This design was run with a modified .lib file in place of the original IHP SG13G2 PDK's. Gate delays, capacitances and power were changed (see the excerpt below), so these are not the results of the original IHP SG13G2. The PDK's .lef, .gds and wire RC files are unchanged.

--- src/rtl/usb_rx.sv ---
// Full-speed USB receive front end: pin sync, bit recovery, NRZI decode,
// bit unstuffing, SYNC hunt, byte assembly into the packet buffer and CRC16.
module usb_rx #(
    parameter int BUFFER_SIZE   = 1024,
    parameter int ADDRESS_WIDTH = 10
) (
    input  logic                     clk48,
    input  logic                     reset,
    input  logic                     usb_d_p_in,
    input  logic                     usb_d_n_in,
    output logic                     buffer_write_enable,
    output logic [ADDRESS_WIDTH-1:0] buffer_write_address,
    output logic [7:0]               buffer_write_data,
    output logic                     packet_ready,
    output logic [ADDRESS_WIDTH:0]   packet_length,
    output logic                     packet_error,
    output logic                     crc16_ok
);

    // Line state codes are simply {D+, D-}
    localparam logic [1:0] LINE_SE0 = 2'b00;
    localparam logic [1:0] LINE_K   = 2'b01;
    localparam logic [1:0] LINE_J   = 2'b10;
    localparam logic [1:0] LINE_SE1 = 2'b11;

    localparam logic [ADDRESS_WIDTH:0] BUF_BYTES = (ADDRESS_WIDTH+1)'(BUFFER_SIZE);
    localparam logic [15:0]            CRC_RESIDUAL = 16'h800D;

    typedef enum logic [2:0] {
        S_IDLE,
        S_SYNC,
        S_RECEIVE,
        S_EOP,
        S_ERROR
    } state_t;

    // Front end: synchronizers, registered line state, bit phase
    logic [1:0] meta_q;
    logic [1:0] sync_q;
    logic [1:0] line_q;
    logic [1:0] phase_q;

    // Receiver state
    state_t                 state_q;
    logic [1:0]             prev_q;
    logic [2:0]             ones_q;
    logic [7:0]             sync_sr_q;
    logic [3:0]             sync_cnt_q;
    logic [7:0]             data_sr_q;
    logic [2:0]             bit_cnt_q;
    logic [ADDRESS_WIDTH:0] byte_cnt_q;
    logic                   overflow_q;
    logic [15:0]            crc_q;
    logic                   j_seen_q;

    // Registered outputs
    logic                     wr_en_q;
    logic [ADDRESS_WIDTH-1:0] wr_addr_q;
    logic [7:0]               wr_data_q;
    logic                     ready_q;
    logic [ADDRESS_WIDTH:0]   length_q;
    logic                     error_q;
    logic                     crc_ok_q;

    // Decode helpers for the current sample
    logic        sample_d;
    logic        line_is_jk_d;
    logic        rx_bit_d;
    logic        stuff_hit_d;
    logic        crc_fb_d;
    logic [15:0] crc_d;
    logic [2:0]  ones_d;
    logic [7:0]  sync_sr_d;
    logic [7:0]  data_sr_d;

    // Two-flop pin synchronizer, line register, and phase realignment on edges
    always_ff @(posedge clk48 or posedge reset) begin
        if (reset) begin
            meta_q  <= 2'b00;
            sync_q  <= 2'b00;
            line_q  <= 2'b00;
            phase_q <= 2'd0;
        end else begin
            meta_q  <= {usb_d_p_in, usb_d_n_in};
            sync_q  <= meta_q;
            line_q  <= sync_q;
            phase_q <= (sync_q != line_q) ? 2'd0 : phase_q + 2'd1;
        end
    end

    // NRZI decode, stuffing detect, next CRC and shift register values
    always_comb begin
        sample_d     = (phase_q == 2'd2);
        line_is_jk_d = (line_q == LINE_J) || (line_q == LINE_K);
        rx_bit_d     = (line_q == prev_q);
        stuff_hit_d  = (ones_q == 3'd6);
        crc_fb_d     = rx_bit_d ^ crc_q[15];
        crc_d        = {crc_q[14:0], 1'b0} ^ (crc_fb_d ? 16'h8005 : 16'h0000);
        ones_d       = rx_bit_d ? ones_q + 3'd1 : 3'd0;
        sync_sr_d    = {rx_bit_d, sync_sr_q[7:1]};
        data_sr_d    = {rx_bit_d, data_sr_q[7:1]};
    end

    // Packet FSM with byte writes and end-of-packet reporting
    always_ff @(posedge clk48 or posedge reset) begin
        if (reset) begin
            state_q    <= S_IDLE;
            prev_q     <= LINE_J;
            ones_q     <= 3'd0;
            sync_sr_q  <= 8'h00;
            sync_cnt_q <= 4'd0;
            data_sr_q  <= 8'h00;
            bit_cnt_q  <= 3'd0;
            byte_cnt_q <= '0;
            overflow_q <= 1'b0;
            crc_q      <= 16'hFFFF;
            j_seen_q   <= 1'b0;
            wr_en_q    <= 1'b0;
            wr_addr_q  <= '0;
            wr_data_q  <= 8'h00;
            ready_q    <= 1'b0;
            length_q   <= '0;
            error_q    <= 1'b0;
            crc_ok_q   <= 1'b0;
        end else begin
            wr_en_q <= 1'b0;
            ready_q <= 1'b0;
            if (sample_d) begin
                case (state_q)
                    S_IDLE: begin
                        if (line_q == LINE_K) begin
                            // First K of SYNC decodes to 0; an all-zero register already holds it
                            state_q    <= S_SYNC;
                            prev_q     <= LINE_K;
                            sync_sr_q  <= 8'h00;
                            sync_cnt_q <= 4'd1;
                            ones_q     <= 3'd0;
                        end else begin
                            prev_q <= LINE_J;
                        end
                    end
                    S_SYNC: begin
                        if (!line_is_jk_d) begin
                            state_q <= S_IDLE;
                            prev_q  <= LINE_J;
                        end else begin
                            prev_q     <= line_q;
                            sync_cnt_q <= sync_cnt_q + 4'd1;
                            if (stuff_hit_d && rx_bit_d) begin
                                state_q <= S_IDLE;
                                prev_q  <= LINE_J;
                            end else if (stuff_hit_d) begin
                                ones_q <= 3'd0;
                                if (sync_cnt_q == 4'd15) begin
                                    state_q <= S_IDLE;
                                    prev_q  <= LINE_J;
                                end
                            end else begin
                                // The trailing 1 of SYNC counts toward stuffing of the PID
                                ones_q    <= ones_d;
                                sync_sr_q <= sync_sr_d;
                                if (sync_sr_d == 8'h80) begin
                                    state_q    <= S_RECEIVE;
                                    bit_cnt_q  <= 3'd0;
                                    byte_cnt_q <= '0;
                                    overflow_q <= 1'b0;
                                    crc_q      <= 16'hFFFF;
                                    data_sr_q  <= 8'h00;
                                end else if (sync_cnt_q == 4'd15) begin
                                    state_q <= S_IDLE;
                                    prev_q  <= LINE_J;
                                end
                            end
                        end
                    end
                    S_RECEIVE: begin
                        if (line_q == LINE_SE0) begin
                            state_q <= S_EOP;
                        end else if (line_q == LINE_SE1) begin
                            state_q  <= S_ERROR;
                            j_seen_q <= 1'b0;
                        end else begin
                            prev_q <= line_q;
                            if (stuff_hit_d && rx_bit_d) begin
                                state_q  <= S_ERROR;
                                j_seen_q <= 1'b0;
                            end else if (stuff_hit_d) begin
                                ones_q <= 3'd0;
                            end else begin
                                ones_q    <= ones_d;
                                data_sr_q <= data_sr_d;
                                bit_cnt_q <= bit_cnt_q + 3'd1;
                                // PID bits are excluded from the CRC
                                if (byte_cnt_q != '0) begin
                                    crc_q <= crc_d;
                                end
                                if (bit_cnt_q == 3'd7) begin
                                    if (byte_cnt_q < BUF_BYTES) begin
                                        wr_en_q    <= 1'b1;
                                        wr_addr_q  <= byte_cnt_q[ADDRESS_WIDTH-1:0];
                                        wr_data_q  <= data_sr_d;
                                        byte_cnt_q <= byte_cnt_q + 1'b1;
                                    end else begin
                                        overflow_q <= 1'b1;
                                    end
                                end
                            end
                        end
                    end
                    S_EOP: begin
                        // Ride out the SE0 bits; the first non-SE0 sample decides
                        if (line_q != LINE_SE0) begin
                            ready_q  <= 1'b1;
                            length_q <= byte_cnt_q;
                            error_q  <= (line_q != LINE_J) || (bit_cnt_q != 3'd0) || overflow_q;
                            crc_ok_q <= (crc_q == CRC_RESIDUAL);
                            state_q  <= S_IDLE;
                            prev_q   <= LINE_J;
                        end
                    end
                    S_ERROR: begin
                        if (line_q == LINE_J) begin
                            if (j_seen_q) begin
                                ready_q  <= 1'b1;
                                length_q <= byte_cnt_q;
                                error_q  <= 1'b1;
                                crc_ok_q <= (crc_q == CRC_RESIDUAL);
                                state_q  <= S_IDLE;
                                prev_q   <= LINE_J;
                            end else begin
                                j_seen_q <= 1'b1;
                            end
                        end else begin
                            j_seen_q <= 1'b0;
                        end
                    end
                    default: begin
                        state_q <= S_IDLE;
                        prev_q  <= LINE_J;
                    end
                endcase
            end
        end
    end

    assign buffer_write_enable  = wr_en_q;
    assign buffer_write_address = wr_addr_q;
    assign buffer_write_data    = wr_data_q;
    assign packet_ready         = ready_q;
    assign packet_length        = length_q;
    assign packet_error         = error_q;
    assign crc16_ok             = crc_ok_q;

endmodule
--- config.mk ---
export PLATFORM = ihp-sg13g2
export DESIGN_NAME = usb_rx
export DESIGN_NICKNAME = d
export VERILOG_FILES = /design/src/rtl/usb_rx.sv
export SDC_FILE = /design/constraint.sdc
export NUM_CORES = 1
export LEC_CHECK = 0
export BUFFER_PORTS_ARGS = -buffer_cell sg13g2_buf_2
export CAP_MARGIN = 20
export CORE_ASPECT_RATIO = 0.5
export CORE_MARGIN = 20
export CORE_UTILIZATION = 50
export CTS_BUF_LIST = sg13g2_buf_2
export DETAILED_ROUTE_END_ITERATION = 7
export HOLD_SLACK_MARGIN = 0.03
export LIB_FILES = /design/modified/sg13g2_stdcell_typ_1p20V_25C.lib
export PLACE_DENSITY_LB_ADDON = 0.12
export SLEW_MARGIN = 30
export SYNTH_ARGS = -nofsm -noshare
export SYNTH_HDL_FRONTEND = slang
export SYNTH_SLANG_ARGS = --single-unit
--- constraint.sdc ---
create_clock -name clk48 -period 6.08 [get_ports clk48]
set_input_delay 0.912 -clock clk48 [delete_from_list [all_inputs] [get_ports clk48]]
set_output_delay 0.912 -clock clk48 [all_outputs]
set_load 0.005 [all_outputs]
--- ihp-sg13g2_excerpts/config.mk ---
# From ihp-sg13g2/config.mk (excerpt)
# The design's config.mk overrides what is set with ?=.
export DONT_USE_CELLS += \
sg13g2_lgcp_1 \
sg13g2_sighold \
sg13g2_slgcp_1 \
sg13g2_dfrbp_2
export MIN_ROUTING_LAYER    ?= Metal2
export MAX_ROUTING_LAYER    ?= Metal5
--- ihp-sg13g2_excerpts/tech.lef ---
# From ihp-sg13g2/lef/sg13g2_tech.lef (excerpt)
LAYER Metal2
  TYPE ROUTING ;
  DIRECTION VERTICAL ;
  PITCH 0.48 ;
  WIDTH 0.20 ;
END Metal2
LAYER Metal3
  TYPE ROUTING ;
  DIRECTION HORIZONTAL ;
  PITCH 0.42 ;
  WIDTH 0.20 ;
END Metal3
LAYER Metal4
  TYPE ROUTING ;
  DIRECTION VERTICAL ;
  PITCH 0.48 ;
  WIDTH 0.20 ;
END Metal4
LAYER Metal5
  TYPE ROUTING ;
  DIRECTION HORIZONTAL ;
  PITCH 0.42 ;
  WIDTH 0.20 ;
END Metal5
# From ihp-sg13g2/lef/sg13g2_stdcell.lef (excerpt)
SITE CoreSite
  CLASS CORE ;
  SIZE 0.48 BY 3.78 ;
END CoreSite
--- ihp-sg13g2_excerpts/setRC.tcl ---
# From ihp-sg13g2/setRC.tcl (excerpt)
# kohm/um and pF/um, for estimates until the routed wires are extracted.
set_layer_rc -layer Metal2 -resistance 2.53519E-03 -capacitance 1.69121E-04
set_layer_rc -layer Metal3 -resistance 1.54329E-03 -capacitance 1.82832E-04
set_layer_rc -layer Metal4 -resistance 6.31424E-04 -capacitance 1.66454E-04
set_layer_rc -layer Metal5 -resistance 6.84051E-04 -capacitance 8.57431E-05
set_wire_rc -signal -resistance 2.07259E-03 -capacitance 1.73072E-04
set_wire_rc -clock -resistance 2.48603E-03 -capacitance 1.44812E-04
--- ihp-sg13g2_excerpts/modified/cells.lib ---
/* modified .lib (not the original values) */
/* Excerpt of the modified library that the flow read. It holds, for a selection of cell families,
   the type with the most total area after synthesis of run 1. Some cells of the worst setup path
   after synthesis of run 1 are included. Some of that path's arcs have their delay table, with only
   the index points near the path's slews and loads. Of an arc's conditions, only those that set its
   delay on the path are kept. The other tables are samples, cut to their first index points.
   Everything else is left out. */
/* /design/modified/sg13g2_stdcell_typ_1p20V_25C.lib (modified) */
library (sg13g2_stdcell_typ_1p20V_25C) {
  delay_model : table_lookup;
  capacitive_load_unit (1,pf);
  leakage_power_unit : "1pW";
  time_unit : "1ns";
  voltage_unit : "1V";
  nom_voltage : 1.2;
  power_lut_template (POWER_7x7ds1) {
    variable_1 : input_transition_time;
    variable_2 : total_output_net_capacitance;
  }
  lu_table_template (TIMING_DELAY_7x7ds1) {
    variable_1 : input_net_transition;
    variable_2 : total_output_net_capacitance;
  }
  power_lut_template (passive_POWER_7x1ds1) {
    variable_1 : input_transition_time;
  }
  cell (sg13g2_a21oi_1) {
    area : 9.072;
    cell_leakage_power : 100.74;
    pin (Y) {
      direction : "output";
      function : "!((A1*A2)+B1)";
      timing () {
        related_pin : "A1";
        timing_sense : negative_unate;
        timing_type : combinational;
        cell_rise (TIMING_DELAY_7x7ds1) {
          index_1 ("0.0186, 0.0966");
          index_2 ("0.001, 0.0234");
          values ( \
            "0.0670816, 0.255545", \
            "0.103886, 0.301962" \
          );
        }
      }
    }
    pin (A1) {
      direction : "input";
      capacitance : 0.00358656;
    }
    pin (A2) {
      direction : "input";
      capacitance : 0.00362889;
    }
    pin (B1) {
      direction : "input";
      capacitance : 0.00342517;
    }
  }
  cell (sg13g2_and2_1) {
    area : 9.072;
    cell_leakage_power : 88.0704;
    pin (X) {
      direction : "output";
      function : "(A*B)";
      timing () {
        related_pin : "A";
        timing_sense : positive_unate;
        timing_type : combinational;
        cell_rise (TIMING_DELAY_7x7ds1) {
          index_1 ("0.0186, 0.0966");
          index_2 ("0.001, 0.0234, 0.039");
          values ( \
            "0.0901646, 0.183712, 0.243148", \
            "0.133943, 0.228813, 0.288146" \
          );
        }
      }
    }
    pin (A) {
      direction : "input";
      capacitance : 0.00287309;
    }
    pin (B) {
      direction : "input";
      capacitance : 0.00286582;
    }
  }
  cell (sg13g2_buf_1) {
    area : 7.2576;
    cell_leakage_power : 82.7377;
    pin (X) {
      direction : "output";
      function : "A";
    }
    pin (A) {
      direction : "input";
      capacitance : 0.00285187;
    }
  }
  cell (sg13g2_buf_8) {
    area : 23.5872;
    pin (X) {
      direction : "output";
      function : "A";
      timing () {
        related_pin : "A";
        timing_sense : positive_unate;
        timing_type : combinational;
        cell_rise (TIMING_DELAY_7x7ds1) {
          index_1 ("0.0186, 0.0966, 0.174, 0.3294");
          index_2 ("0.001, 0.1872");
          values ( \
            "0.102802, 0.236828", \
            "0.172368, 0.308559", \
            "0.217628, 0.357431", \
            "0.283073, 0.431088" \
          );
        }
      }
    }
    pin (A) {
      direction : "input";
      capacitance : 0.0107929;
    }
  }
  cell (sg13g2_dfrbpq_1) {
    area : 48.9888;
    cell_leakage_power : 393.097;
    pin (Q) {
      direction : "output";
      function : "IQ";
      timing () {
        related_pin : "CLK";
        timing_sense : non_unate;
        timing_type : rising_edge;
        cell_rise (TIMING_DELAY_7x7ds1) {
          index_1 ("0.0186, 0.0966");
          index_2 ("0.001, 0.0234, 0.039");
          values ( \
            "0.168817, 0.23928, 0.286062", \
            "0.209394, 0.280478, 0.327385" \
          );
        }
      }
    }
    pin (CLK) {
      direction : "input";
      capacitance : 0.00290816;
      internal_power () {
        rise_power (passive_POWER_7x1ds1) {
          index_1 ("0.0186, 0.0966");
          values ( \
            "0.0185586, 0.0179096" \
          );
        }
      }
    }
    pin (D) {
      direction : "input";
      capacitance : 0.0014906;
    }
    pin (RESET_B) {
      direction : "input";
      capacitance : 0.00534099;
    }
    ff (IQ,IQN) {
      clear : "RESET_B'";
      clocked_on : "CLK";
      next_state : "D";
    }
  }
  cell (sg13g2_inv_1) {
    area : 5.4432;
    cell_leakage_power : 51.0326;
    pin (Y) {
      direction : "output";
      function : "!(A)";
      timing () {
        related_pin : "A";
        timing_sense : negative_unate;
        timing_type : combinational;
        cell_rise (TIMING_DELAY_7x7ds1) {
          index_1 ("0.0186, 0.0966, 0.174");
          index_2 ("0.001, 0.0234, 0.039");
          values ( \
            "0.0242663, 0.100178, 0.151202", \
            "0.0470034, 0.150307, 0.203364", \
            "0.058362, 0.190015, 0.24926" \
          );
        }
      }
    }
    pin (A) {
      direction : "input";
      capacitance : 0.00332624;
    }
  }
  cell (sg13g2_mux2_1) {
    area : 18.144;
    cell_leakage_power : 172.437;
    pin (X) {
      direction : "output";
      function : "(!S*A0)+(S*A1)";
      timing () {
        related_pin : "A0";
        timing_sense : positive_unate;
        timing_type : combinational;
        cell_rise (TIMING_DELAY_7x7ds1) {
          index_1 ("0.0186, 0.0966, 0.174");
          index_2 ("0.001, 0.0234");
          values ( \
            "0.110423, 0.209128", \
            "0.16006, 0.25923", \
            "0.193837, 0.294255" \
          );
        }
      }
      internal_power () {
        related_pin : "S";
        rise_power (POWER_7x7ds1) {
          index_1 ("0.0186, 0.0966, 0.174");
          index_2 ("0.001, 0.0234, 0.039");
          values ( \
            "0.0160659, 0.0167395, 0.0167882", \
            "0.0159042, 0.0165437, 0.0166471", \
            "0.015849, 0.0163632, 0.0164722" \
          );
        }
      }
    }
    pin (A0) {
      direction : "input";
      capacitance : 0.00280836;
    }
    pin (A1) {
      direction : "input";
      capacitance : 0.00291346;
    }
    pin (S) {
      direction : "input";
      capacitance : 0.00510081;
    }
  }
  cell (sg13g2_nand4_1) {
    area : 10.8864;
    cell_leakage_power : 46.7016;
    pin (Y) {
      direction : "output";
      function : "!(A*B*C*D)";
      timing () {
        related_pin : "B";
        timing_sense : negative_unate;
        timing_type : combinational;
        cell_fall (TIMING_DELAY_7x7ds1) {
          index_1 ("0.174, 0.3294, 0.6408");
          index_2 ("0.001, 0.0234");
          values ( \
            "0.1294, 0.348986", \
            "0.159228, 0.410847", \
            "0.201209, 0.51351" \
          );
        }
      }
      timing () {
        related_pin : "C";
        timing_sense : negative_unate;
        timing_type : combinational;
        cell_fall (TIMING_DELAY_7x7ds1) {
          index_1 ("0.0186, 0.0966");
          index_2 ("0.001, 0.0234");
          values ( \
            "0.0886925, 0.287968", \
            "0.117421, 0.321554" \
          );
        }
      }
    }
    pin (A) {
      direction : "input";
      capacitance : 0.00358879;
    }
    pin (B) {
      direction : "input";
      capacitance : 0.00376292;
    }
    pin (C) {
      direction : "input";
      capacitance : 0.00378634;
    }
    pin (D) {
      direction : "input";
      capacitance : 0.00374917;
    }
  }
  cell (sg13g2_nor2_1) {
    area : 7.2576;
    cell_leakage_power : 50.5833;
    pin (Y) {
      direction : "output";
      function : "!(A+B)";
      timing () {
        related_pin : "A";
        timing_sense : negative_unate;
        timing_type : combinational;
        cell_rise (TIMING_DELAY_7x7ds1) {
          index_1 ("0.0186, 0.0966");
          index_2 ("0.001, 0.0234, 0.039");
          values ( \
            "0.049079, 0.202313, 0.307354", \
            "0.0767644, 0.238727, 0.344122" \
          );
        }
      }
    }
    pin (A) {
      direction : "input";
      capacitance : 0.00419614;
    }
    pin (B) {
      direction : "input";
      capacitance : 0.0040283;
    }
  }
  cell (sg13g2_o21ai_1) {
    area : 9.072;
    cell_leakage_power : 59.5208;
    pin (Y) {
      direction : "output";
      function : "!((A1+A2)*B1)";
      timing () {
        related_pin : "A2";
        timing_sense : negative_unate;
        timing_type : combinational;
        cell_rise (TIMING_DELAY_7x7ds1) {
          index_1 ("0.174, 0.3294");
          index_2 ("0.001, 0.0234");
          values ( \
            "0.209486, 0.553514", \
            "0.266969, 0.67838" \
          );
        }
      }
      timing () {
        related_pin : "B1";
        timing_sense : negative_unate;
        timing_type : combinational;
        when : "(!A1 * A2)";
        cell_rise (TIMING_DELAY_7x7ds1) {
          index_1 ("0.0966, 0.174");
          index_2 ("0.001, 0.0234");
          values ( \
            "0.0964846, 0.284204", \
            "0.120649, 0.354058" \
          );
        }
      }
      internal_power () {
        related_pin : "B1";
        rise_power (POWER_7x7ds1) {
          index_1 ("0.0186, 0.0966, 0.174");
          index_2 ("0.001, 0.0234");
          values ( \
            "0.00169162, 0.0022046", \
            "0.00153842, 0.00196884", \
            "0.00168653, 0.00182435" \
          );
        }
      }
    }
    pin (A1) {
      direction : "input";
      capacitance : 0.00354013;
    }
    pin (A2) {
      direction : "input";
      capacitance : 0.00350763;
    }
    pin (B1) {
      direction : "input";
      capacitance : 0.00337011;
    }
  }
  cell (sg13g2_or3_1) {
    area : 12.7008;
    cell_leakage_power : 49.9884;
    pin (X) {
      direction : "output";
      function : "(A+B+C)";
      timing () {
        related_pin : "A";
        timing_sense : positive_unate;
        timing_type : combinational;
        cell_rise (TIMING_DELAY_7x7ds1) {
          index_1 ("0.0186, 0.0966");
          index_2 ("0.001, 0.0234, 0.039");
          values ( \
            "0.111683, 0.228701, 0.304319", \
            "0.182415, 0.300115, 0.375664" \
          );
        }
      }
    }
    pin (A) {
      direction : "input";
      capacitance : 0.00233481;
    }
    pin (B) {
      direction : "input";
      capacitance : 0.00227487;
    }
    pin (C) {
      direction : "input";
      capacitance : 0.00216277;
    }
  }
  cell (sg13g2_xnor2_1) {
    area : 14.5152;
    cell_leakage_power : 146.075;
    pin (Y) {
      direction : "output";
      function : "!(A^B)";
    }
    pin (A) {
      direction : "input";
      capacitance : 0.00652128;
    }
    pin (B) {
      direction : "input";
      capacitance : 0.00590244;
    }
  }
  cell (sg13g2_xor2_1) {
    area : 14.5152;
    pin (X) {
      direction : "output";
      function : "(A^B)";
      timing () {
        related_pin : "A";
        timing_sense : positive_unate;
        timing_type : combinational;
        when : "!B";
        cell_rise (TIMING_DELAY_7x7ds1) {
          index_1 ("0.0186, 0.0966, 0.174");
          index_2 ("0.001, 0.0234");
          values ( \
            "0.0941044, 0.269388", \
            "0.1424, 0.316796", \
            "0.175032, 0.3486" \
          );
        }
      }
    }
    pin (A) {
      direction : "input";
      capacitance : 0.00666451;
    }
    pin (B) {
      direction : "input";
      capacitance : 0.00595731;
    }
  }
}
The following results are with the modified .lib, not the original.
======== Word-level counts from Yosys, hierarchy flattened ========
Cells that the tools add are included.
storage, ports and cells
  bits in registers ....................... 101
  input bits .............................. 4
  word-level logic and storage cells ...... 217
cells by class
  $add $sub $neg .......................... 5
  order comparisons ....................... 1
  eq/ne operators ......................... 34
  multiplexer cells ....................... 123
  bitwise logic cells ..................... 6
  reduce and logical (&&, ||, !) cells .... 26
operators with widths
  kind                   number
  $mux 16                10
  $mux 11                13
  $mux 8                 12
  $mux 3                 27
  $pmux 11 s2            2
  $ne 2x2->1 const B     17
  $mux 1                 32
  $pmux 16 s2            1
  $pmux 8 s2             2
  $mux 2                 12
  $reduce_and 12->1      2
  $reduce_and 6->1       4
  $eq 16x16->1 const B   1
  $xor 16x16->16         1
  $pmux 3 s5             1
  $add 11x1->11 const B  1
  $lt 11x11->1 const B   1
  $reduce_and 11->1      1
  $reduce_bool 11->1     1
  $pmux 1 s2             5
  $pmux 2 s5             1
  $reduce_and 10->1      1
  $reduce_bool 2->1      5
  $eq 3x3->1 const B     3
  other kinds (27)       39

======== Longest topological paths before layout ========
Gate-level depths: netlist of run 1.
  depth after elaboration ................. 10
  mapped depth ............................ 9

======== Least setup slack after synthesis of run 1 ========
OpenSTA, ideal clock, no wires.
  path type ............................... register to register
  start point ............................. reg line_q[1]
  end point ............................... reg crc_q[10]
  setup time .............................. 0.164 ns
  arrival time ............................ 1.973 ns
  path slack .............................. 3.944 ns
  stages on the path, launching flop included .. 9
  path buffers ............................ 3
  period minus slack after synthesis ...... 2.136 ns
  path through ............................ dfrbpq_1 buf_8 xor2_1 nand4_1 o21ai_1 buf_2 buf_8 nand4_1 o21ai_1
on the way
  word-level cells in the longest chain between the ends .. 4
RTL lines
  item                                RTL line  text
  start, declared                     40        logic [1:0] line_q;
  start signal, assigned              86        line_q <= sync_q;
  $eq 2x2->1 (tied with other cells)  95        rx_bit_d = (line_q == prev_q);
  $eq 8x8->1 (tied with other cells)  162       if (sync_sr_d == 8'h80) begin
  $ne 2x2->1 (no line)                n/a
  $reduce_and 11->1 (no line) *       n/a
  end signal, assigned                195       crc_q <= crc_d;
  end, declared                       53        logic [15:0] crc_q;
Every way passes the cells marked *; elsewhere a longest branch is shown, timed or not.
A chain may end at the register's enable or synchronous reset.

======== Final worst setup path of run 1 ========
  start point ............................. reg line_q[0]
  end point ............................... reg crc_q[8]
Same word-level chain as after synthesis.

======== Use of the excerpt's cells after synthesis of run 1 ========
instances and area
  library cell      number  area of all instances (um^2)
  dfrbpq_1          99      4849.9
  mux2_1            40      725.8
  o21ai_1           43      390.1
  nand4_1           22      239.5
  nor2_1            30      217.7
  inv_1             34      185.1
  and2_1            20      181.4
  a21oi_1           17      154.2
  buf_1             17      123.4
  xnor2_1           8       116.1
  buf_8             3       70.8
  xor2_1            4       58.1
  or3_1             4       50.8
  other types (18)  132     1322.6
  all cells         473     8685.4

======== Cell delays on the worst setup path before layout of run 1 ========
OpenSTA, ideal clock, no wires.
start of the path
  path type ............................... register to register
  clock arrival at the launching flip-flop .. 0.0000 ns
arcs
  library cell  arc       edges         slew at the input (ns)  fanout  load (pF)  arc delay (ns)  output arrival (ns)
  dfrbpq_1      CLK to Q  rise to rise  0.0000                  1       0.0110     0.1904          0.1904
  buf_8         A to X    rise to rise  0.0599                  7       0.0309     0.1613          0.3517
  xor2_1        A to X    rise to rise  0.0563                  5       0.0181     0.2513          0.6030
  nand4_1       B to Y    rise to fall  0.2320                  4       0.0146     0.2813          0.8843
  o21ai_1       A2 to Y   fall to rise  0.2371                  1       0.0034     0.2719          1.1562
  buf_2         A to X    rise to rise  0.2000                  7       0.0380     0.3364          1.4926
  buf_8         A to X    rise to rise  0.1659                  10      0.0392     0.2415          1.7341
  nand4_1       C to Y    rise to fall  0.0722                  1       0.0033     0.1290          1.8631
  o21ai_1       B1 to Y   fall to rise  0.1244                  1       0.0015     0.1095          1.9727
end of the path
  arrival time ............................ 1.9727 ns
  data required time ...................... 5.9164 ns
  path slack .............................. 3.9437 ns

The following results are with the modified .lib, not the original.
==> metrics.yaml, run 1 <==
outcome:
  status: "finished with violations"
  violations: "fanout limit"
logic_synthesis:
  ys_types: 31
  synthFlopType: "dfrbpq_1"
  yosysTopAreaCell: "dfrbpq_1"
  ys_seq_area_share_pct: 55.8
  yosysWarnings: 1
  synth_nets: 477
  synth.area.top_cells: "dfrbpq_1 56%, mux2_1 8.4%, o21ai_1 4.5%, nand4_1 2.8%, nor2_1 2.5%"
  syn-mean-instance-area_um2: 18.4
  ys_ff_latch: 99
  postSynthCellCount: 473
  syn_area_um2: 8690
  synth_top_area_share_pct: 55.8
die:
  num_tap_cells: 0
  row_count: 23
  die_height_um: 133
  die_w_um: 226
  design.die.area_um2: 30200
  io_pins: 37
  coreArea_um2: 16200
  start_util_pct: 53.8
run:
  max_cap_viol_count: 0
worst_setup_path:
  worst_ep_required_time_ns: 6.65
  crit_path_start_kind: "flop"
  crit_path_end_kind: "flop"
  cp_data_arrival_time_ns: 3.80
  r2r_slack_ns: 2.85
  path_class: "reg2reg"
  path_max_fanout: 8
power_and_ir_drop:
  p_leak_uw: 0.244
  power.density_nw_per_um2: 226
  vdd_drop_max_mv: 3.49
  finalPower_uw: 2100
cts:
  clockBufferDepth: 2
  cts_tree: "built"
  cts-root-buf: "buf_2"
  postCtsSetupBuffers: 0
  clk_latency_ns: 0.75
  numCtsBuffers: 17
  cts_sinks: 99
  holdBufCountCts: 0
  ctsResizeCount: 0
  cts_max_level: 4
  cts.clk_slew.worst_paths_ns: 0.15
sta:
  worst_slew_pin_slew_ns: 0.659
  finalMaxSlewViolations: 0
  rsz0062_at_grt: "false"
  slew_headroom_pct: 73.7
  tns_ns: 0
  finalHoldViolCount: 0
  drv_fanout: 1
  max_freq_ghz: 0.309
  fin_worst_skew_ns: 0.0282
  fin_crit_sh_pct: 53.2
  setup_viol: 0
  period_minus_slack_ns: 3.23
grt:
  grt_pass1_wl_mm: 22.4
  grt_max_degree: 17
  track_usage_pct: 6.31
  gr-total-overflow: 0
  first_global_vias: 3617
  antenna_found_initial: 0
route:
  vias: 3527
  ant_nets: 0
  drc: 0
  wl_mm: 14.1
  vias_per_cell: 6.42
  first_iter_violations: 163
  dr.pass1.iters: 4
  dr_wl_metal4_um: 220
  wl_metal3_mm: 6.88
  wire_per_inst_um: 25.8
  metal2Wirelength_mm: 6.99
placement:
  routabilityCongestion: 0.474
  hpwl_mm: 10.5
  io_buffers: 36
min_path:
  worst_hold_path_type: "reg2reg"
cells_and_area:
  synthToLayoutAreaGrowth_pct: 7.00
  diodes: 0
  final_common_cell: "dfrbpq_1"
  final_cell_mix: "99 x dfrbpq_1, 66 x buf_2, 43 x o21ai_1"
  drive_gt1_share_pct: 12.8
  nNetsFinal: 542
## registers in the layout, indices dropped and copies added, names as in the netlist, 2 cells and up
register,cells
phase_q,2
sync_cnt_q,4
crc_q,16
prev_q,2
state_q,3
bit_cnt_q,3
packet_length,11
byte_cnt_q,11
sync_q,2
buffer_write_data,8
line_q,2
sync_sr_q,7
buffer_write_address,10
meta_q,2
ones_q,3
data_sr_q,7
## logic make-up after synthesis
family                 Yosys count  synth area share [%]
AO/OA/AOI/OAI                   79                  9.11
buffers and inverters           62                  5.20
AND/OR/NAND/NOR                181                  19.5
flip-flops                      99                  55.8
XOR/XNOR                        12                  2.01
multiplexers                    40                  8.36
## per-stage QoR
step                      utilization, %  cells  area [µm²]  hold WS, ns  setup slack, ns
final                               57.5    549        9290        0.235             2.85
after floorplan                        -    473        8690        0.199             2.81
after detailed placement            55.9    519        9020        0.200             2.87
after global placement              55.9    519        9020        0.200             3.06
after global routing                57.5    549        9290        0.175             2.60
after CTS                           57.5    549        9290        0.236             2.86
## per-layer routing
| metal | share of wire, % | GRT usage [%] |
|---|---|---|
| Metal5 | 0.39 | 0.0459 |
| Metal4 | 1.6 | 0.0743 |
| Metal3 | 49 | 11.4 |
| Metal2 | 49 | 14.0 |
## critical path, cell delays in order (launching register included)
cell	delay, ns
dfrbpq_1	0.34
xnor2_1	0.35
nand4_1	0.37
o21ai_1	0.76
buf_1	0.54
buf_1	0.40
nand4_1	0.18
o21ai_1	0.13
## Yosys cell counts (6+ instances only)
| library cell | count |
|---|---|
| inv_1 | 34 |
| nand3b_1 | 8 |
| nor2_1 | 30 |
| nor3_1 | 16 |
| nand2b_1 | 8 |
| xnor2_1 | 8 |
| dfrbpq_1 | 99 |
| a21oi_1 | 17 |
| nor4_1 | 11 |
| nand3_1 | 20 |
| and2_1 | 20 |
| nand4_1 | 22 |
| buf_1 | 17 |
| a221oi_1 | 6 |
| o21ai_1 | 43 |
| nor2b_1 | 6 |
| buf_2 | 8 |
| a21o_1 | 10 |
| mux2_1 | 40 |
| nand2_1 | 23 |
## worst paths after layout
kind / to / startpoint / depth (start not counted)
hold reg to reg: sync_q[1]$_DFF_PP0_ / meta_q[1]$_DFF_PP0_ / 0
setup / recovery: crc_q[8]$_DFFE_PP1P_ / line_q[0]$_DFF_PP0_ / 7
hold / removal: sync_q[1]$_DFF_PP0_ / meta_q[1]$_DFF_PP0_ / 0
setup reg to reg: crc_q[8]$_DFFE_PP1P_ / line_q[0]$_DFF_PP0_ / 7
max in group asynchronous: packet_length[9]$_DFFE_PP0P_ / reset / 5
min in group asynchronous: state_q[1]$_DFFE_PP0P_ / reset / 2
## layout make-up
cell class / count / area (µm²)
inverter: 34 / 185
fill: 880 / 6860
sequential: 99 / 4850
multi-input combinational: 312 / 3380
clock buffer: 30 / 272
timing repair buffer: 74 / 602
## report_power, final
part	internal (µW)	total (µW)	switching, µW
Clock	155	305	149
Combinational	99.2	250	151
Sequential	1520	1550	28.3
(Power assumes the default switching activity.)
==> inputs of run 2 (changes only) <==
==> constraint.sdc (replaced) <==
create_clock -name clk48 -period 2.6 [get_ports clk48]
set_input_delay 0.39 -clock clk48 [delete_from_list [all_inputs] [get_ports clk48]]
set_output_delay 0.39 -clock clk48 [all_outputs]
set_load 0.005 [all_outputs]
The following results are with the modified .lib, not the original.
==> run 2 against run 1 <==
Against the previous run: the run still ends with fanout limit unresolved; non-clock buffer count up 21; cell count is 3.8% higher; clock skew is 0.0042 ns higher; sequential share of layout area fell by 1.1 points; sequential cell count unchanged; critical endpoint unchanged; utilization increased by 1.2 points; total power rose by 140%.
==> metrics.yaml, run 2 (same netlist as run 1, synthesis figures left out) <==
cells_and_area:
  nFillCells: 857  # -2.6%
  final_util_pct: 58.8  # +1.2 points
  regMostFlops: "crc_q"
  final_common_cell: "dfrbpq_1"
  multi_input_area_um2: 3380  # unchanged
  synthToLayoutAreaGrowth_pct: 9.30
  diodes: 0  # unchanged
  largest_reg_flops: 16  # unchanged
  final_cell_mix: "99 x dfrbpq_1, 76 x buf_2, 46 x buf_1"
  regArea_um2: 4850  # unchanged
  nNetsFinal: 563  # +3.9%
  drive_gt1_share_pct: 14.2  # +1.5 points
die:
  num_tap_cells: 0  # unchanged
  die_height_um: 133  # unchanged
  start_util_pct: 53.8  # unchanged
  die_w_um: 226  # unchanged
  coreArea_um2: 16200  # unchanged
  design.die.area_um2: 30200  # unchanged
  io_pins: 37  # unchanged
  row_count: 23  # unchanged
worst_setup_path:
  r2r_end: "crc_q[8]$_DFFE_PP1P_"
  path_cells: "xor2_1, buf_1, and4_1, a21oi_1, nor3_2, buf_1, o21ai_1"
  r2r-start: "line_q[1]$_DFF_PP0_"
  r2r_slack_ns: 0.16  # -2.69 ns
  path_class: "reg2reg"
  cp_common_cell: "buf_1"
  reg2reg_depth: 7  # unchanged
  path_max_fanout: 8  # unchanged
  crit_path_max_incr_delay_ns: 0.40  # -0.36 ns
  crit_path_start_kind: "flop"
  cp_data_arrival_time_ns: 3.07  # -0.73 ns
  worst_ep_required_time_ns: 3.23  # -3.42 ns
  cpMaxStageDelayCell: "buf_1"
  crit_path_end_kind: "flop"
run:
  max_cap_viol_count: 0  # unchanged
grt:
  track_usage_pct: 6.65  # +0.35 points
  grt_max_degree: 17  # unchanged
  antenna_found_initial: 0  # unchanged
  first_global_vias: 3862  # +6.8%
  grt_pass1_wl_mm: 23.6  # +5.4%
  gr-total-overflow: 0  # unchanged
route:
  wire_per_inst_um: 25.6  # -0.54%
  wl_mm: 14.6  # +3.3%
  vias: 3661  # +3.8%
  ant_nets: 0  # unchanged
  dr.pass1.iters: 4  # unchanged
  drc: 0  # unchanged
  first_iter_violations: 197  # +21%
  vias_per_cell: 6.42  # about the same
min_path:
  worst_hold_path_type: "reg2reg"
  holdPathStages: 0  # unchanged
  worstHoldEndpoint: "sync_q[1]$_DFF_PP0_"
  hp-start: "meta_q[1]$_DFF_PP0_"
sta:
  rsz0062_at_grt: "false"
  setup_viol: 0  # unchanged
  tns_ns: 0  # unchanged
  fin_worst_skew_ns: 0.0323  # +0.00417 ns
  drv_fanout: 1  # unchanged
  worst_slew_pin_slew_ns: 0.559  # -0.101 ns
  slew_headroom_pct: 77.7  # +4.0 points
  fin_crit_sh_pct: 94.0  # +41 points
  max_freq_ghz: 0.409  # +32%
  period_minus_slack_ns: 2.44  # -0.789 ns
  finalHoldViolCount: 0  # unchanged
  finalMaxSlewViolations: 0  # unchanged
power_and_ir_drop:
  p_leak_uw: 0.243  # -0.61%
  power.density_nw_per_um2: 524  # +130%
  vdd_drop_max_mv: 5.77  # +65%
placement:
  routabilityCongestion: 0.480  # +1.3%
  io_buffers: 36  # unchanged
  hpwl_mm: 11.1  # +5.7%
cts:
  cts.clk_slew.worst_paths_ns: 0.16  # about the same
  clockBufferDepth: 2  # unchanged
  numCtsBuffers: 17  # unchanged
  cts-root-buf: "buf_2"
  cts_sinks: 99  # unchanged
  cts_max_level: 4  # unchanged
  cts_tree: "built"
  clk_latency_ns: 0.77  # +0.02 ns
outcome:
  status: "finished with violations"
  violations: "fanout limit"
run 2: cell type report:
| cell class | instances | share of cell area, % |
|---|---|---|
| timing repair buffer | 95 | 8.43 |
| inverter | 34 | 1.97 |
| sequential | 99 | 51.1 |
| clock buffer | 30 | 2.87 |
| multi-input combinational | 312 | 35.6 |
run 2: timing repair:
action,CTS,global route
hold endpoints to repair,4,0
gates resized for setup,0,1
hold buffers,3,0
endpoints found under the setup margin,0,18
setup buffers,0,3
run 2: where the power goes:
group / switching [µW] / total, µW / internal, µW
logic: 366 / 645 / 279
registers: 69.7 / 3620 / 3550
clock network: 346 / 709 / 364
run 2: through the flow:
stage	cells	cell area, µm²	setup WS [ns]	power (µW)	hold WS (ns)
after floorplan	473	8690	0.464	4220	0.199
after global placement	534	9150	0.226	4340	0.200
after detailed placement	534	9150	0.0697	4340	0.200
after CTS	567	9470	0.0201	4970	0.236
after global routing	570	9490	0.0100	5110	0.247
final	570	9490	0.157	4970	0.234
run 2: how the worst max path moves through the flow:
stage,cells past startpoint,to,from
detailed placement,6,crc_q[12]$_DFFE_PP1P_,sync_sr_q[5]$_DFFE_PP0P_
global route,7,crc_q[8]$_DFFE_PP1P_,line_q[1]$_DFF_PP0_
floorplan,8,crc_q[10]$_DFFE_PP1P_,line_q[1]$_DFF_PP0_
CTS,6,crc_q[5]$_DFFE_PP1P_,sync_sr_q[5]$_DFFE_PP0P_
global placement,6,crc_q[10]$_DFFE_PP1P_,state_q[0]$_DFFE_PP0P_
finish,7,crc_q[8]$_DFFE_PP1P_,line_q[1]$_DFF_PP0_
run 2: worst max-delay path: cells and delay by family (launching register included):
family                 cells  cell delay [ns]
AO/OA/AOI/OAI              2             0.49
XOR/XNOR                   1             0.25
buffers and inverters      2             0.68
flip-flops                 1             0.37
AND/OR/NAND/NOR            2             0.53
run 2: metal layers:
metal   track usage [%]  up-vias  wire length, µm
Metal2             15.2     1690             7190
Metal4            0.178        0              324
Metal3             11.7       57             7100
Metal5                0        -                0
Metal1                -     1914                -
==> inputs of run 3 (changes only) <==
--- a/config.mk
+++ b/config.mk
@@ -5,6 +5,7 @@
 export SDC_FILE = /design/constraint.sdc
 export NUM_CORES = 1
 export LEC_CHECK = 0
+export ABC_AREA = 1
 export BUFFER_PORTS_ARGS = -buffer_cell sg13g2_buf_2
 export CAP_MARGIN = 20
 export CORE_ASPECT_RATIO = 0.5
@@ -15,6 +16,7 @@
 export HOLD_SLACK_MARGIN = 0.03
 export LIB_FILES = /design/modified/sg13g2_stdcell_typ_1p20V_25C.lib
 export PLACE_DENSITY_LB_ADDON = 0.12
+export REMOVE_ABC_BUFFERS = 1
 export SLEW_MARGIN = 30
 export SYNTH_ARGS = -nofsm -noshare
 export SYNTH_HDL_FRONTEND = slang
The following results are with the modified .lib, not the original.
==> run 3 against run 2 <==
Against the previous run: the run still ends with fanout limit unresolved; non-clock buffer count fell by 13; via count fell by 4.3%; total power rose by 1.5%; sequential share of layout area rose by 1.9 points; critical path type unchanged; highest routed layer unchanged.
==> metrics.yaml, run 3 <==
outcome:
  status: "finished with violations"
  violations: "fanout limit"
cells_and_area:
  synthToLayoutAreaGrowth_pct: 9.53
  regMostFlops: "crc_q"
  diodes: 0  # unchanged
  drive_gt1_share_pct: 13.5  # -0.71 points
  nFillCells: 873  # +1.9%
  post_layout_nonfiller_instances: 615  # +7.9%
  nNetsFinal: 608  # +8.0%
  final_cell_mix: "132 x nand2_1, 99 x dfrbpq_1, 66 x buf_2"
  multi_input_area_um2: 2970  # -12%
  final_common_cell: "nand2_1"
  regArea_um2: 4850  # unchanged
  largest_reg_flops: 16  # unchanged
cts:
  clockBufferDepth: 2  # unchanged
  numCtsBuffers: 17  # unchanged
  cts_max_level: 4  # unchanged
  cts-root-buf: "buf_2"
  postCtsSetupBuffers: 0  # unchanged
  clk_latency_ns: 0.77  # about the same
  cts_sinks: 99  # unchanged
  cts.clk_slew.worst_paths_ns: 0.15  # about the same
  cts_tree: "built"
placement:
  dp.cells: 583  # +9.2%
  io_buffers: 36  # unchanged
  routabilityCongestion: 0.483  # +0.54%
  hpwl_mm: 9.73  # -12%
logic_synthesis:
  synthFlopType: "dfrbpq_1"
  yosysTopAreaCell: "dfrbpq_1"
  yosysWarnings: 1  # unchanged
  synth.area.top_cells: "dfrbpq_1 58%, nand2_1 11%, nand3_1 4.8%, o21ai_1 3.9%, nor2_1 3.6%"
  ys_types: 28  # -9.7%
  yosys-top-cells-count: "132 x nand2_1, 99 x dfrbpq_1, 55 x inv_1"
  syn-mean-instance-area_um2: 16.2  # -12%
  yosysMostFrequentCell: "nand2_1"
  ys_ff_latch: 99  # unchanged
  ys_seq_area_share_pct: 58.0  # +2.2 points
  synth_top_area_share_pct: 58.0  # +2.2 points
  postSynthCellCount: 516  # +9.1%
  syn_area_um2: 8360  # -3.8%
die:
  design.die.area_um2: 29300  # -2.9%
  die_w_um: 223  # -1.6%
  start_util_pct: 52.7  # -1.1 points
  num_tap_cells: 0  # unchanged
  row_count: 23  # unchanged
  coreArea_um2: 15900  # -1.8%
  io_pins: 37  # unchanged
  die_height_um: 131  # -1.3%
worst_setup_path:
  cp_common_cell: "nor2_1"
  reg2reg_depth: 8  # +1
  path_cells: "nor2_1, nand2_1, nor2_1, inv_1, nor2_1, nand2_1, buf_1, o21ai_1"
  cp_data_arrival_time_ns: 2.90  # -0.17 ns
  crit_path_end_kind: "flop"
  worst_ep_required_time_ns: 3.19  # -0.04 ns
  crit_path_start_kind: "flop"
  path_max_fanout: 8  # unchanged
  path_class: "reg2reg"
  crit_path_max_incr_delay_ns: 0.42  # +0.02 ns
  cpMaxStageDelayCell: "buf_1"
sta:
  fin_crit_sh_pct: 89.0  # -5.0 points
  finalHoldViolCount: 0  # unchanged
  setup_viol: 0  # unchanged
  period_minus_slack_ns: 2.31  # -0.129 ns
  worst_slew_pin_slew_ns: 0.500  # -0.0590 ns
  max_freq_ghz: 0.432  # +5.6%
  drv_fanout: 1  # unchanged
  tns_ns: 0  # unchanged
  rsz0062_at_grt: "false"
  slew_headroom_pct: 80.1  # +2.4 points
  fin_worst_skew_ns: 0.0271  # -0.00522 ns
  finalMaxSlewViolations: 0  # unchanged
min_path:
  worst_hold_path_type: "in2async"
route:
  ant_nets: 0  # unchanged
  vias: 3504  # -4.3%
  wl_mm: 12.8  # -13%
  dr.pass1.iters: 4  # unchanged
  vias_per_cell: 5.70  # -11%
  first_iter_violations: 168  # -15%
  wire_per_inst_um: 20.7  # -19%
  drc: 0  # unchanged
power_and_ir_drop:
  power.density_nw_per_um2: 552  # +5.3%
  p_leak_uw: 0.239  # -1.8%
  vdd_drop_max_mv: 6.35  # +10%
grt:
  gr-total-overflow: 0  # unchanged
  grt_pass1_wl_mm: 21.1  # -11%
  track_usage_pct: 6.13  # -0.52 points
  grt_max_degree: 17  # unchanged
  antenna_found_initial: 0  # unchanged
  first_global_vias: 3698  # -4.2%
run:
  max_cap_viol_count: 0  # unchanged
run 3: cell types whose count changed after synthesis, moves of 12 or more:
cell     delta
nand2_1   +109
mux2_1     -35
nand3_1    +24
inv_1      +21
and2_1     -20
nand4_1    -15
buf_1      -14
nor2_1     +12
run 3: logic make-up (layout without fill, tap and decap cells):
| family | count (synthesis) | after routing | share of synthesized area [%] |
|---|---|---|---|
| buffers and inverters | 73 | 172 | 6.47 |
| and+or+nand+nor | 264 | 264 | 25.5 |
| DFF | 99 | 99 | 58.0 |
| xor gates and xnor gates | 7 | 7 | 1.22 |
| muxes | 5 | 5 | 1.09 |
| AOI/OAI and AO/OA | 68 | 68 | 7.71 |
run 3: critical path, delay by kind of cell, from the launching register on:
kind	cells	cell delay, ns
DFF	1	0.31
and+or+nand+nor	5	1.08
AOI/OAI and AO/OA	1	0.27
buffers and inverters	2	0.51
run 3: worst paths after layout:
kind                                         from                               end  slack [ns]
setup / recovery           state_q[0]$_DFFE_PP0P_  buffer_write_data[2]$_DFFE_PP0P_        0.29
hold / removal                              reset            state_q[1]$_DFFE_PP0P_        0.14
setup reg to reg           state_q[0]$_DFFE_PP0P_  buffer_write_data[2]$_DFFE_PP0P_        0.29
hold reg to reg               meta_q[0]$_DFF_PP0_               sync_q[0]$_DFF_PP0_        0.21
max in group asynchronous                   reset         byte_cnt_q[5]$_DFFE_PP0P_        1.29
min in group clk48            meta_q[0]$_DFF_PP0_               sync_q[0]$_DFF_PP0_        0.21
run 3: what timing repair did:
| action | CTS | global route |
|---|---|---|
| gates resized for setup | 0 | 0 |
| hold buffers | 2 | 0 |
| hold endpoints to repair | 2 | 0 |
run 3: where the power goes:
| part | switching [µW] | internal [µW] |
|---|---|---|
| Sequential | 77.5 | 3710 |
| Combinational | 327 | 227 |
| Clock | 349 | 364 |
| Total | 754 | 4300 |
run 3: metrics by stage:
step	cell area, µm²	total power, µW	utilization [%]	setup WS, ns	hold slack (ns)
6_report	9150	5050	57.7	0.286	0.137
5_1_grt	9150	5210	57.7	0.0467	0.0514
4_1_cts	9150	5070	57.7	0.285	0.117
3_5_place_dp	8850	4450	55.8	0.324	0.200
3_3_place_gp	8830	4450	55.7	0.319	0.200
2_1_floorplan	8160	4260	-	-0.145	0.199
run 3: per-layer routing:
layer,wire length (µm),part of all wire (%),track usage (%),vias to the layer above
Metal3,6340,50,11.3,25
Metal5,0,0,0,-
Metal1,-,-,-,1918
Metal4,92,0.72,0,0
Metal2,6320,50,13.4,1561
run 3: layout make-up:
class / instances / share of cell area [%]
multi-input combinational: 344 / 32.4
clock buffer: 30 / 2.97
timing repair buffer: 82 / 7.85
sequential: 99 / 53.0
inverter: 60 / 3.79
